==> config.mk <==
export PLATFORM = asap7
export DESIGN_NAME = tc_digital_io_bank
export DESIGN_NICKNAME = d
export VERILOG_FILES = /design/src/rtl/tc_digital_io_bank.sv
export SDC_FILE = /design/constraint.sdc
export NUM_CORES = 1
export LEC_CHECK = 0
export ABC_AREA = 1
export BUFFER_PORTS_ARGS = -buffer_cell BUFx2_ASAP7_75t_R
export CORE_UTILIZATION = 30
export CORNER = TC
export CTS_BUF_LIST = BUFx8_ASAP7_75t_R
export DETAILED_ROUTE_END_ITERATION = 7
export SLEW_MARGIN = 40
export SYNTH_ARGS = -nofsm -noshare
export SYNTH_HDL_FRONTEND = slang
export SYNTH_SLANG_ARGS = --single-unit
==> constraint.sdc <==
# times in ps, capacitances in fF
create_clock -name clk_i -period 450 [get_ports clk_i]
set_clock_uncertainty 20 [all_clocks]
set_input_delay 0 -clock clk_i [delete_from_list [all_inputs] [get_ports clk_i]]
set_output_delay 0 -clock clk_i [all_outputs]
set_load 2 [all_outputs]
==> src/rtl/tc_digital_io_bank.sv <==
// tc_digital_io_bank: per-pad config, registered output path and synchronised, filtered, edge-detected input path.
module tc_digital_io_bank #(
  parameter int NumPads      = 8,
  parameter int SyncStages   = 2,
  parameter int FilterCycles = 4,
  parameter int CntWidth     = $clog2(FilterCycles + 1),
  localparam int IdxW        = NumPads > 1 ? $clog2(NumPads) : 1
) (
  input  logic                   clk_i,
  input  logic                   rst_i,
  input  logic                   cfg_we_i,
  input  logic [IdxW-1:0]        cfg_idx_i,
  input  logic [3:0]             cfg_drive_i,
  input  logic                   cfg_pu_i,
  input  logic                   cfg_pd_i,
  input  logic                   cfg_filt_en_i,
  output logic                   cfg_err_o,
  input  logic [NumPads-1:0]     core_data_i,
  input  logic [NumPads-1:0]     core_oe_i,
  output logic [NumPads-1:0]     core_data_o,
  output logic [NumPads-1:0]     core_rise_o,
  output logic [NumPads-1:0]     core_fall_o,
  output logic [NumPads-1:0]     pad_data_o,
  output logic [NumPads-1:0]     pad_oe_no,
  output logic [4*NumPads-1:0]   pad_drive_o,
  output logic [NumPads-1:0]     pad_pu_o,
  output logic [NumPads-1:0]     pad_pd_o,
  input  logic [NumPads-1:0]     pad_data_i
);
  always_ff @(posedge clk_i) begin
    if (rst_i) begin
      pad_data_o <= '0;
      pad_oe_no  <= '1;
      cfg_err_o  <= 1'b0;
    end else begin
      pad_data_o <= core_data_i;
      pad_oe_no  <= ~core_oe_i;
      cfg_err_o  <= cfg_we_i && int'(cfg_idx_i) >= NumPads;
    end
  end
  for (genvar n = 0; n < NumPads; n++) begin : g_pad
    logic [SyncStages-1:0] sync;
    logic [CntWidth-1:0]   cnt;
    logic [3:0]            drive;
    logic                  pu, pd, filt_en, f, f_d, s, wr;
    assign s  = sync[SyncStages-1];
    assign wr = cfg_we_i && cfg_idx_i == IdxW'(n);
    always_ff @(posedge clk_i) begin
      if (rst_i) begin
        sync    <= '0;
        cnt     <= '0;
        drive   <= 4'h1;
        pu      <= 1'b0;
        pd      <= 1'b0;
        filt_en <= 1'b0;
        f       <= 1'b0;
        f_d     <= 1'b0;
      end else begin
        sync <= {sync[SyncStages-2:0], pad_data_i[n]};
        f_d  <= f;
        if (!filt_en) begin
          f   <= s;
          cnt <= '0;
        end else if (s == f) begin
          cnt <= '0;
        end else if (cnt == CntWidth'(FilterCycles - 1)) begin
          f   <= s;
          cnt <= '0;
        end else begin
          cnt <= cnt + 1'b1;
        end
        // a config write restarts any count in progress; f still follows the old mode this cycle
        if (wr) begin
          drive   <= cfg_drive_i;
          pu      <= cfg_pu_i;
          pd      <= cfg_pd_i & ~cfg_pu_i;
          filt_en <= cfg_filt_en_i;
          cnt     <= '0;
        end
      end
    end
    assign pad_drive_o[4*n +: 4] = drive;
    assign pad_pu_o[n]           = pu;
    assign pad_pd_o[n]           = pd;
    assign core_data_o[n]        = f;
    assign core_rise_o[n]        = f & ~f_d;
    assign core_fall_o[n]        = ~f & f_d;
  end
endmodule

==> summary by stage, run 1 <==
Status
The flow ran to the end, and the final reports show no timing, DRC or antenna violations.

GRT
The wire length of the first global-routing pass is 2.68 mm. The global-route usage over all layers is 0.0607. Entering global routing, the biggest net connects 38 pins. The total grt overflow is 0. The number of global-route vias before repair is 5587.

Yosys
The cell area after synthesis is 83.6 um2. Synthesis instantiated 24 different standard cells from the library. The average instance area after synthesis is 0.132 um2. The number of cells produced by synthesis is 635.

The post-synth net total is 672. The async set-reset flop share out of synthesis is 0. In this run, synthesis produced a sequential element count of 128. DFFHQNx1 takes more of the synthesized area than any other cell.

For this run, the register share of the synthesized area comes to 0.446. For this run, the number of Yosys warnings is 1. The top flip-flop cell by instance count after synthesis is DFFHQNx1.

The fraction of post-synthesis cell area in the top cell type by area is 0.446. Yosys attributes the largest share of cell area to DFFHQNx1 (45%), NAND2x1 (9.4%), AOI21x1 (7.3%), NOR2x1 (6.6%), INVx1 (5.0%).

Drt
After the first detailed-routing iteration, the DRC count stood at 49. After detailed routing, the number of vias per cell comes to 5.47. For this run, design rule violations remaining after detail routing come to 0. After detailed routing, the total wire length is 1.68 mm. Dividing the detail-routed wire length by the instance count gives 1.65 um. For this block, the via count after detailed routing is 5541. The remaining antenna violation count is 0. The number of iterations in the first detailed-routing pass is 4.

Worst setup path
For the worst setup path, the data required time is 430 ps. The sort of element at the start of the critical path is a flop. Traced cell by cell, the critical path runs through INVx1 -> AND2x2 -> BUFx2.

The cell type group with the largest total delay on the critical path is flip-flops. The largest single stage delay on the critical path is 75 ps. The cell with the biggest individual delay on the critical path is DFFHQNx1. The largest fanout on the critical path is 6.

STA classifies the critical path endpoint as an output port. The logic depth of the worst register-to-register path is 3. The kind of critical path is flop to output port. The total number of cells along the worst setup path is 3. At the worst endpoint, the arrival time is 210 ps.

The number of buffer and inverter instances along the worst setup path is 2.

Clock network
The clock network latency to the later pin of the worst-skew pair is 62 ps. The post-CTS repair timing setup buffer count is 0. Counting along the longest clock path gives a buffer depth of 2. The CTS tree is built. The clock slew at the register clock pins of the worst setup and hold paths is 17 ps.

The root buffer cell chosen for the clock tree is BUFx8. The number of buffers added by the clock tree synthesis step is 17. The count of clock tree sinks is 128. The H-tree was split into 4 levels.

Place
During placement, the flow inserted port buffers numbering 124. The setup slack at placement is 175 ps. Detailed placement finished with a half-perimeter wire length of 1.12 mm.

The last weighted congestion value of the routability-driven placer is 0.532. After detailed placement, the design holds a cell count of 837.

Timing
The time the final worst path needs with I/O delays and setup is 230 ps. The setup TNS after final layout is 0 ps. The post-route worst hold slack is 2.14 ps. Of the available clock period, the critical path in the final layout requires 0.512. Based on the critical path, the design can be clocked at up to 4340 MHz. Setup repair after global routing left no endpoint under its margin. Setup slack closes at 220 ps.

The measured slew at the worst slew-check pin is 166 ps. The number of setup violations in the final report is 0. Measured against its own limit, the worst slew margin works out to 0.483. The max-slew violation count is 0. The final number of hold-violating endpoints is 0.

Final layout
The antenna diode count is 0. The finished layout holds 1013 standard cells, fillers aside. At the end of the flow, the number of nets in the layout was 915. The relative area change from synthesis to final layout is 29.4%. Of the cells placed in the final design, the portion with a size suffix greater than 1 is 0.419. The commonest non-fill, non-tap cell in the layout is BUFx2. Leaving out fill and tap cells, the most frequent cells in the layout are BUFx2 (265), DFFHQNx1 (128), INVx1 (96), NAND2x1 (90), NOR2x1 (63).

Power and ir drop
The total power density per cell area is 6980 mW/mm2. The overall power is 0.755 mW. The total leakage power is 96.2 nW.

The worst supply voltage drop on vdd is 3.86 mV.

Run
The max capacitance violation total is 0.

Floorplanning
The die covers 350 um2. The initialized floorplan defines 61 standard-cell rows. The die width is 18.7 um. The total core area is 274 um2. The initial utilization of the core area, before any placement, comes to 0.305.

Pin placement for this block handled 126 I/O pins. In this run the vertical extent of the chip is 18.7 um.

Min path
The worst hold path stage count is 5. The class of the most critical hold timing path is input pin to flop.
-- through the flow --
| step | utilization | instance area (um2) |
|---|---|---|
| finish | 0.395 | 108 |
| global route | 0.395 | 108 |
| CTS | 0.393 | 108 |
| detailed placement | 0.339 | 92.8 |
| global placement | 0.339 | 92.8 |
| floorplan | - | 83.6 |
-- state kept, by name, indices dropped and copies added (netlist names) --
signal / cells
pad_data_o: 8
g_pad.cnt: 24
g_pad.f_d: 8
g_pad.pd: 8
g_pad.filt_en: 8
pad_oe_no: 8
g_pad.pu: 8
g_pad.sync: 16
g_pad.drive: 32
g_pad.f: 8
-- layout make-up --
type                            instances  area (um2)
Multi-Input combinational cell        358        37.9
Tie cell                                1      0.0437
Inverter                              100        4.51
Tap cell                              122        3.56
Clock inverter                         11       0.977
Fill cell                            1324         166
Clock buffer                           21        3.67
Sequential cell                       128        37.3
Timing Repair Buffer                  272        20.3
-- cell usage after synthesis (2+ instances only) --
cell / n
AND2x2: 36
AO21x1: 23
AOI21x1: 52
BUFx2: 39
BUFx3: 6
DFFHQNx1: 128
INVx1: 96
INVx3: 2
NAND2x1: 90
NAND2x2: 5
NAND3x1: 10
NOR2x1: 63
NOR3x1: 24
OAI21x1: 30
OR2x2: 5
XNOR2x2: 8
XOR2x2: 11
-- worst reg2reg max path, stage delays in order (launching register included) --
cell and delay [ps]:
DFFHQNx1 75, XOR2x2 45, NAND2x1 16, NOR3x1 13
-- report_power, final --
group	internal (mW)	switching (mW)
clock network	0.169	0.142
registers	0.347	0.00518
logic	0.0419	0.0492
-- cell families after synthesis --
kind of cell,synth area share
buf+inv,0.100
flops,0.446
simple gates,0.278
other cells,0.000523
xor+xnor,0.0364
compound gates,0.138
-- path summary, 6_finish.rpt --
path	from	to	slack, ps
max	g_pad[0].f	core_rise_o[0]	220
min reg2reg	g_pad[2].sync[0]	g_pad[2].sync[1]	29
max reg2reg	g_pad[0].f	g_pad[0].cnt[0]	266
min	cfg_drive_i[1]	g_pad[5].drive[1]	2
-- layer usage --
metal / GRT usage / routed length (um)
M2: 0.130 / 676
M3: 0.118 / 781
M4: 0.0286 / 141
M5: 0.0210 / 74
M6: 0 / 0
M7: 0 / 0
-- what timing repair did --
action | in CTS | in global routing
hold buffers | 142 | 0
resized for setup | 0 | 0
endpoints found under the hold margin | 102 | 0
Power figures use the tool's default switching activity.
==> run 2, diff against run 1 <==
Settings changed: ABC_AREA 1 to 0.
Clock period 450 ps to 192 ps, I/O delays scaled along.
==> summary by stage, run 2 <==
Worst setup path
The cell with the biggest individual delay on the critical path is DFFHQNx1. Of all nets on the critical path, the largest fanout is 4. The worst register-to-register path begins at g_pad[2].f. The worst endpoint required time is 172 ps.

The endpoint arrival time on the critical path is 189 ps. The setup check on the worst reg-to-reg path leaves a slack of -11 ps. The critical path capture point type is an output port. The worst register-to-register path ends at g_pad[2].cnt[2]. The largest incremental delay on the critical path is 55 ps.

The sort of element at the start of the critical path is a flop. The signal on the critical path passes through BUFx3 -> INVx4 -> AND2x4 -> BUFx6f. The logic depth of the worst register-to-register path is 4. The critical path is of the flop to output port type. The worst setup path startpoint is g_pad[5].f.

Floorplanning
The number of placement rows is 57. The overall die height is 17.5 um. The die footprint is 308 um2.

The floorplan step set the die width to 17.5 um. The total core area is 239 um2. The number of primary I/O pins is 126. The initial standard-cell utilization of the core is 0.304.

Timing
The worst slew margin relative to its limit is 0.811. Setup repair after global routing could not meet its margin everywhere. The measured slew at the worst slew-check pin is 60.6 ps.

Subtracting the final worst setup slack from the clock period gives 209 ps. The max-slew violation count is 0. The final number of hold-violating endpoints is 0. The post-route worst setup slack is -16.7 ps. Setup violations remaining at the end of the flow were counted as 40. The maximum achievable frequency is 4790 MHz. On the final layout, the worst hold slack is 0.871 ps.

The period utilization is 1.09.

Place
Input and output buffers added on the ports amount to 124. The number of placed instances, taps included, is 778. The last weighted congestion value of the routability-driven placer is 0.525.

The final HPWL from detailed placement is 1.04 mm. The area of placed instances is 86.3 um2.

Yosys
The top flip-flop cell by instance count after synthesis is DFFHQNx1. The fraction of post-synthesis cell area in the top cell type by area is 0.515. The async set-reset flop share out of synthesis is 0. Sorting the synthesized cells by how often they occur yields DFFHQNx1 (128), INVx1 (83), NAND2x1 (77). A synthesized cell averages 0.136 um2. Ranked by total cell area, the synthesized netlist is headed by DFFHQNx1 (52%), NAND2x1 (9.3%), OA211x2 (9.2%), AND2x2 (5.3%), INVx1 (5.0%). In this run, distinct cell masters in the synthesized netlist total 23. The cell area after synthesis is 72.4 um2. After synthesis the netlist holds a flip-flop and latch count of 128. The cell count after synthesis came out at 534. DFFHQNx1 takes more of the synthesized area than any other cell. For this run, the number of Yosys warnings is 1. Of the synthesized area, sequential elements account for 0.515. In the post-synthesis netlist, the cell with the most instances is DFFHQNx1.

Synthesis produced a netlist with a net count of 571.

Min path
The min-delay analysis places its worst path in the category input pin to flop. The startpoint of the lowest-slack hold path is cfg_drive_i[2]. The worst hold path stage count is 4.

For hold timing, the worst endpoint is g_pad[1].drive[2].

Drt
The M2 wire length is 634 um. The number of iterations in the first detailed-routing pass is 4. The wire length on M3 is 767 um. Detailed routing inserted a total of 5229 vias.

Summed over all nets, wire length on M4 after detailed routing comes to 101 um. The detailed-route DRC error count is 0. The violation count after the first detailed-route iteration is 70. The vias per cell is 5.46.

The total routed wirelength is 1.58 mm. The highest routed metal layer is M5. Once detail routing completed, the nets flagged for antenna violations numbered 0.

The detailed-route wire length per cell is 1.64 um.

Clock network
In this run the deepest clock path goes through 2 buffers. The number of clock buffers added by TritonCTS is 17. The CTS root buffer is BUFx8. The H-tree generated during clock tree synthesis spans 4 levels. The CTS tree is built. The clock network latency to the later pin of the worst-skew pair is 62 ps. Clock-pin slew was measured on the worst setup and hold paths at 16 ps. The count of clock tree sinks is 128.

Final layout
For this run, the number of standard cells in the final layout without fillers is 958. The flip-flop count of the largest register, all copies and words added is 32. The library cell used most frequently in the layout, excluding fill and tap cells, is BUFx2. Compared with the post-synthesis result, the final layout area differs by 43.4%.

The summed area of non-filler cells in the final layout is 104 um2. In the final layout, the registers with the most flip-flops are g_pad.drive (32), g_pad.cnt (24), g_pad.sync (16). The register containing the most flip-flops in the final layout is g_pad.drive. The number of nets in the layout is 869.

In the layout the commonest cells are BUFx2 (232), DFFHQNx1 (128), NAND2x1 (77), INVx1 (74), BUFx3 (61). The proportion of layout cells with a drive suffix above 1 is 0.598. The antenna diode count is 0.

GRT
Global routing finished with a remaining overflow of 0. The wire length of the first global-routing pass is 2.51 mm. The maximum number of pins on one net before global-route repair is 29.

In the global route stage, overall resource usage came out at 0.0650. The number of global-route vias before repair is 5308.

Run
The tool flagged a number of max-cap violations equal to 0.

Power and ir drop
After layout, the design draws a total of 1.74 mW. The total power density per cell area is 16700 mW/mm2. The share of power burned in combinational logic is 0.122. The share of total power dissipated in sequential elements is 0.480. The worst supply voltage drop on vdd is 4.45 mV. In this run the power spent charging and discharging nets is 0.431 mW.

The clock network fraction of design power is 0.398. Of the total power, the share spent switching nets is 0.248. The total leakage power is 109 nW. The internal power contribution is 1.31 mW.

Status
The flow ran to the end, but the final reports show violations. The final reports fail on setup timing.
-- run 2: timing repair --
action                     4_1_cts  5_1_grt
gates resized for setup         66        9
cloned                           0        0
hold buffers                   130        2
hold endpoints to repair       112        2
setup buffers                   14        3
setup endpoints to repair       28       46
pin swaps                        9        1
-- run 2: how the worst max path moves through the flow --
stage / to / slack [ps] / cells after the start
after CTS: core_rise_o[2] / -20 / 4
after global placement: g_pad[0].cnt[2] / -6 / 5
after global routing: core_rise_o[5] / -26 / 4
final: core_rise_o[5] / -17 / 4
after detailed placement: g_pad[0].cnt[2] / -7 / 5
after floorplan: g_pad[2].cnt[2] / -11 / 4
-- run 2: layout make-up --
| cell class | count | area (um2) |
|---|---|---|
| fill | 1210 | 135 |
| multi-input combinational | 274 | 27.9 |
| tie | 1 | 0.0437 |
| inverter | 86 | 4.11 |
| clock buffer | 19 | 3.32 |
| clock inverter | 12 | 1.05 |
| sequential | 128 | 37.3 |
| tap | 114 | 3.32 |
| timing repair buffer | 324 | 26.8 |
-- run 2: worst max-delay path, delay by kind of cell (launching register included) --
family                 cells  cell delay, ps
AND/OR/NAND/NOR            1              19
buffers and inverters      3              52
flip-flops                 1              55
-- run 2: metal layers --
layer / track usage / vias to the layer above
M1: - / 2236
M2: 0.134 / 2718
M3: 0.133 / 188
M4: 0.0254 / 87
M5: 0.0254 / 0
M6: 0 / 0
M7: 0 / -
-- run 2: logic make-up after synthesis --
group | after synthesis | share of synthesized area
simple gates | 181 | 0.222
xor+xnor | 19 | 0.0421
buf+inv | 131 | 0.105
flops | 128 | 0.515
other cells | 1 | 0.000604
compound gates | 74 | 0.115
-- run 2: stage by stage --
step	setup slack, ps	utilization	TNS, ps
after global routing	-26.2	0.435	-679
final	-16.7	0.435	-355
after floorplan	-11.0	-	-22.9
after detailed placement	-7.24	0.362	-49.2
after global placement	-5.85	0.362	-25.2
after CTS	-19.5	0.432	-376
-- run 2: power groups by stage --
| stage | Sequential, mW | Combinational (mW) | Clock [mW] |
|---|---|---|---|
| finish | 0.834 | 0.211 | 0.691 |
| global route | 0.834 | 0.222 | 0.729 |
| CTS | 0.834 | 0.210 | 0.704 |
| detailed placement | 0.859 | 0.153 | 0 |
| global placement | 0.859 | 0.152 | 0 |
| floorplan | 0.858 | 0.0953 | 0 |
==> run 3, diff against run 2 <==
Settings changed: ABC_AREA 0 to 1.
==> summary by stage, run 3 (same netlist as run 1, synthesis figures left out) <==
Timing
In the final timing run, aggregate negative setup slack is -241 ps. The final number of hold-violating endpoints was 0. Setup repair after global routing could not meet its margin everywhere. Based on the critical path, the design can be clocked at up to 4780 MHz. Dividing the final minimum period by the clock period gives 1.09. In this run the tightest slew margin relative to its limit is 0.663. The time the final worst path needs with I/O delays and setup is 209 ps.

The max-slew violation count is 0. The post-route worst setup slack is -17.3 ps. The number of setup violations in the final report is 18. For the pin with the worst max-slew slack, the measured transition is 108 ps.

Clock network
The clock slew at the register clock pins of the worst setup and hold paths is 18 ps. The buffer depth of the longest clock path is 2. The CTS tree is built. The CTS root buffer is BUFx8. Buffers inserted during clock tree synthesis total 17. The clock network latency to the later pin of the worst-skew pair is 63 ps. The number of levels the H-tree was split into is 4. Clock tree synthesis found a total of 128 sinks.

Floorplanning
The total core area is 274 um2. 126 I/O pins were placed. The die covers 350 um2. After floorplanning, the core was divided into 61 placement rows.

The die is 18.7 um wide. The overall die height is 18.7 um. The initial utilization of the core area, before any placement, comes to 0.305.

Worst setup path
The worst setup path is launched from a flop. The setup path with the least slack is of type flop to output port. The critical path capture point type is an output port.

The worst endpoint required time is 172 ps. The largest fanout on the critical path is 3. For the worst setup path, the data arrival time is 189 ps.

Final layout
The number of antenna diodes in the final layout is 0. For this run, the post-layout net count is 982. The area of the multi-input gates is 38.7 um2. The commonest non-fill, non-tap cell in the layout is BUFx2.

After routing the design area is 116 um2. Leaving out fill and tap cells, the most frequent cells in the layout are BUFx2 (252), DFFHQNx1 (128), INVx1 (88), NAND2x1 (87), BUFx3 (65). The sequential standard cell area is 37.3 um2.

The register with the most flip-flops in the layout has 32 of them. The proportion of layout cells with a drive suffix above 1 is 0.472. The register containing the most flip-flops in the final layout is g_pad.drive. In the final layout, the registers with the most flip-flops are g_pad.drive (32), g_pad.cnt (24), g_pad.sync (16).

The relative area change from synthesis to final layout is 38.8%. The post-layout utilization of the core is 0.424. Counting the fill cells in the layout gives 1388.

Drt
For this run, the detailed router's first-pass iteration total came to 3. The detail route stage leaves a number of antenna-violating nets equal to 0. The vias per cell is 5.47. After detailed routing, the wire length on M2 is 694 um. The violation count after the first detailed-route iteration is 39. The wire length on M3 is 841 um. For this run, design rule violations remaining after detail routing come to 0.

The amount of wire on M4 after detailed routing is 147 um. After detailed routing, the average wire length per cell comes to 1.63 um. The routed design has 1.76 mm of wire. For this block, the via count after detailed routing is 5912.

Place
Input and output buffers added on the ports amount to 124. The congestion estimate from routability-driven global placement came to 0.515. The area of placed instances is 95.7 um2. Detailed placement ended at an HPWL of 1.19 mm.

GRT
The number of global-route vias before repair was 5967. After global routing the overflow that remains totals 0. The wire length of the first global-routing pass is 2.76 mm.

The global-route usage over all layers is 0.0629. The maximum number of pins on one net before global-route repair is 24.

Power and ir drop
In this run the static leakage power is 112 nW. In this run the power density over the cells is 15200 mW/mm2. The worst supply voltage drop on vdd is 7.77 mV.

Status
The flow ran to the end, but the final reports show violations. The final reports fail on setup timing.

Min path
The class of the most critical hold timing path is input pin to flop.

Run
Max-cap violations in this run came to 0.
[run 3: cell types whose count changed in the layout (fill, tap and decap cells not counted), sizes merged, moves of 10 or more]
cell   before  now
AOI21       4   52
OA211      57    0
OAI21       1   30
NAND3       0   10
NOR2       32   63
NAND2      77   96
INV        98  114
AO21       12   23
NOR3        0   24
BUF       343  355
[run 3: final timing paths]
kind,slack (ps),endpoint,depth (start not counted),startpoint
min,3,pad_data_o[4],6,core_data_i[4]
max,-17,core_rise_o[4],4,g_pad[4].f
max reg2reg,2,g_pad[1].cnt[0],5,g_pad[1].f
min reg2reg,26,g_pad[1].sync[1],1,g_pad[1].sync[0]
[run 3: timing repair]
item	CTS	global route
cloned	0	1
resized for setup	60	17
pin swaps	0	6
endpoints found under the hold margin	128	1
hold buffers	153	1
setup buffers	14	13
setup endpoints to repair	24	29
[run 3: critical path, cell delays in order (launching register included)]
cell	delay (ps)
DFFHQNx1	54
BUFx3	26
INVx3	11
AND2x4	19
BUFx6f	15
[run 3: cell type report]
cell class / count / area share
inverter: 100 / 0.0408
timing repair buffer: 338 / 0.234
tap: 122 / 0.0307
clock buffer: 17 / 0.0256
multi-input combinational: 359 / 0.334
sequential: 128 / 0.322
clock inverter: 15 / 0.0137
tie: 1 / 0.000377
[run 3: per-stage QoR]
stage | hold WS, ps | power, mW | setup slack, ps | instances
finish | 3.15 | 1.77 | -17.3 | 1080
global route | 0.0124 | 1.82 | -25.8 | 1080
CTS | 0.0891 | 1.77 | -19.3 | 1066
detailed placement | -7.73 | 1.03 | 2.34 | 867
global placement | -7.92 | 1.03 | 2.41 | 867
floorplan | -23.9 | 0.977 | 14.1 | 635
[run 3: per-layer routing]
layer | vias to the layer above | part of all wire | global-route usage
M3 | 231 | 0.48 | 0.125
M5 | 0 | 0.042 | 0.0203
M6 | 0 | 0 | 0
M1 | 2527 | - | -
M4 | 88 | 0.084 | 0.0307
M2 | 3066 | 0.40 | 0.133
M7 | - | 0 | 0
[run 3: power by group]
part	internal, mW	switching [mW]
Combinational	0.123	0.126
Clock	0.340	0.357
Sequential	0.812	0.0103
Total	1.27	0.493
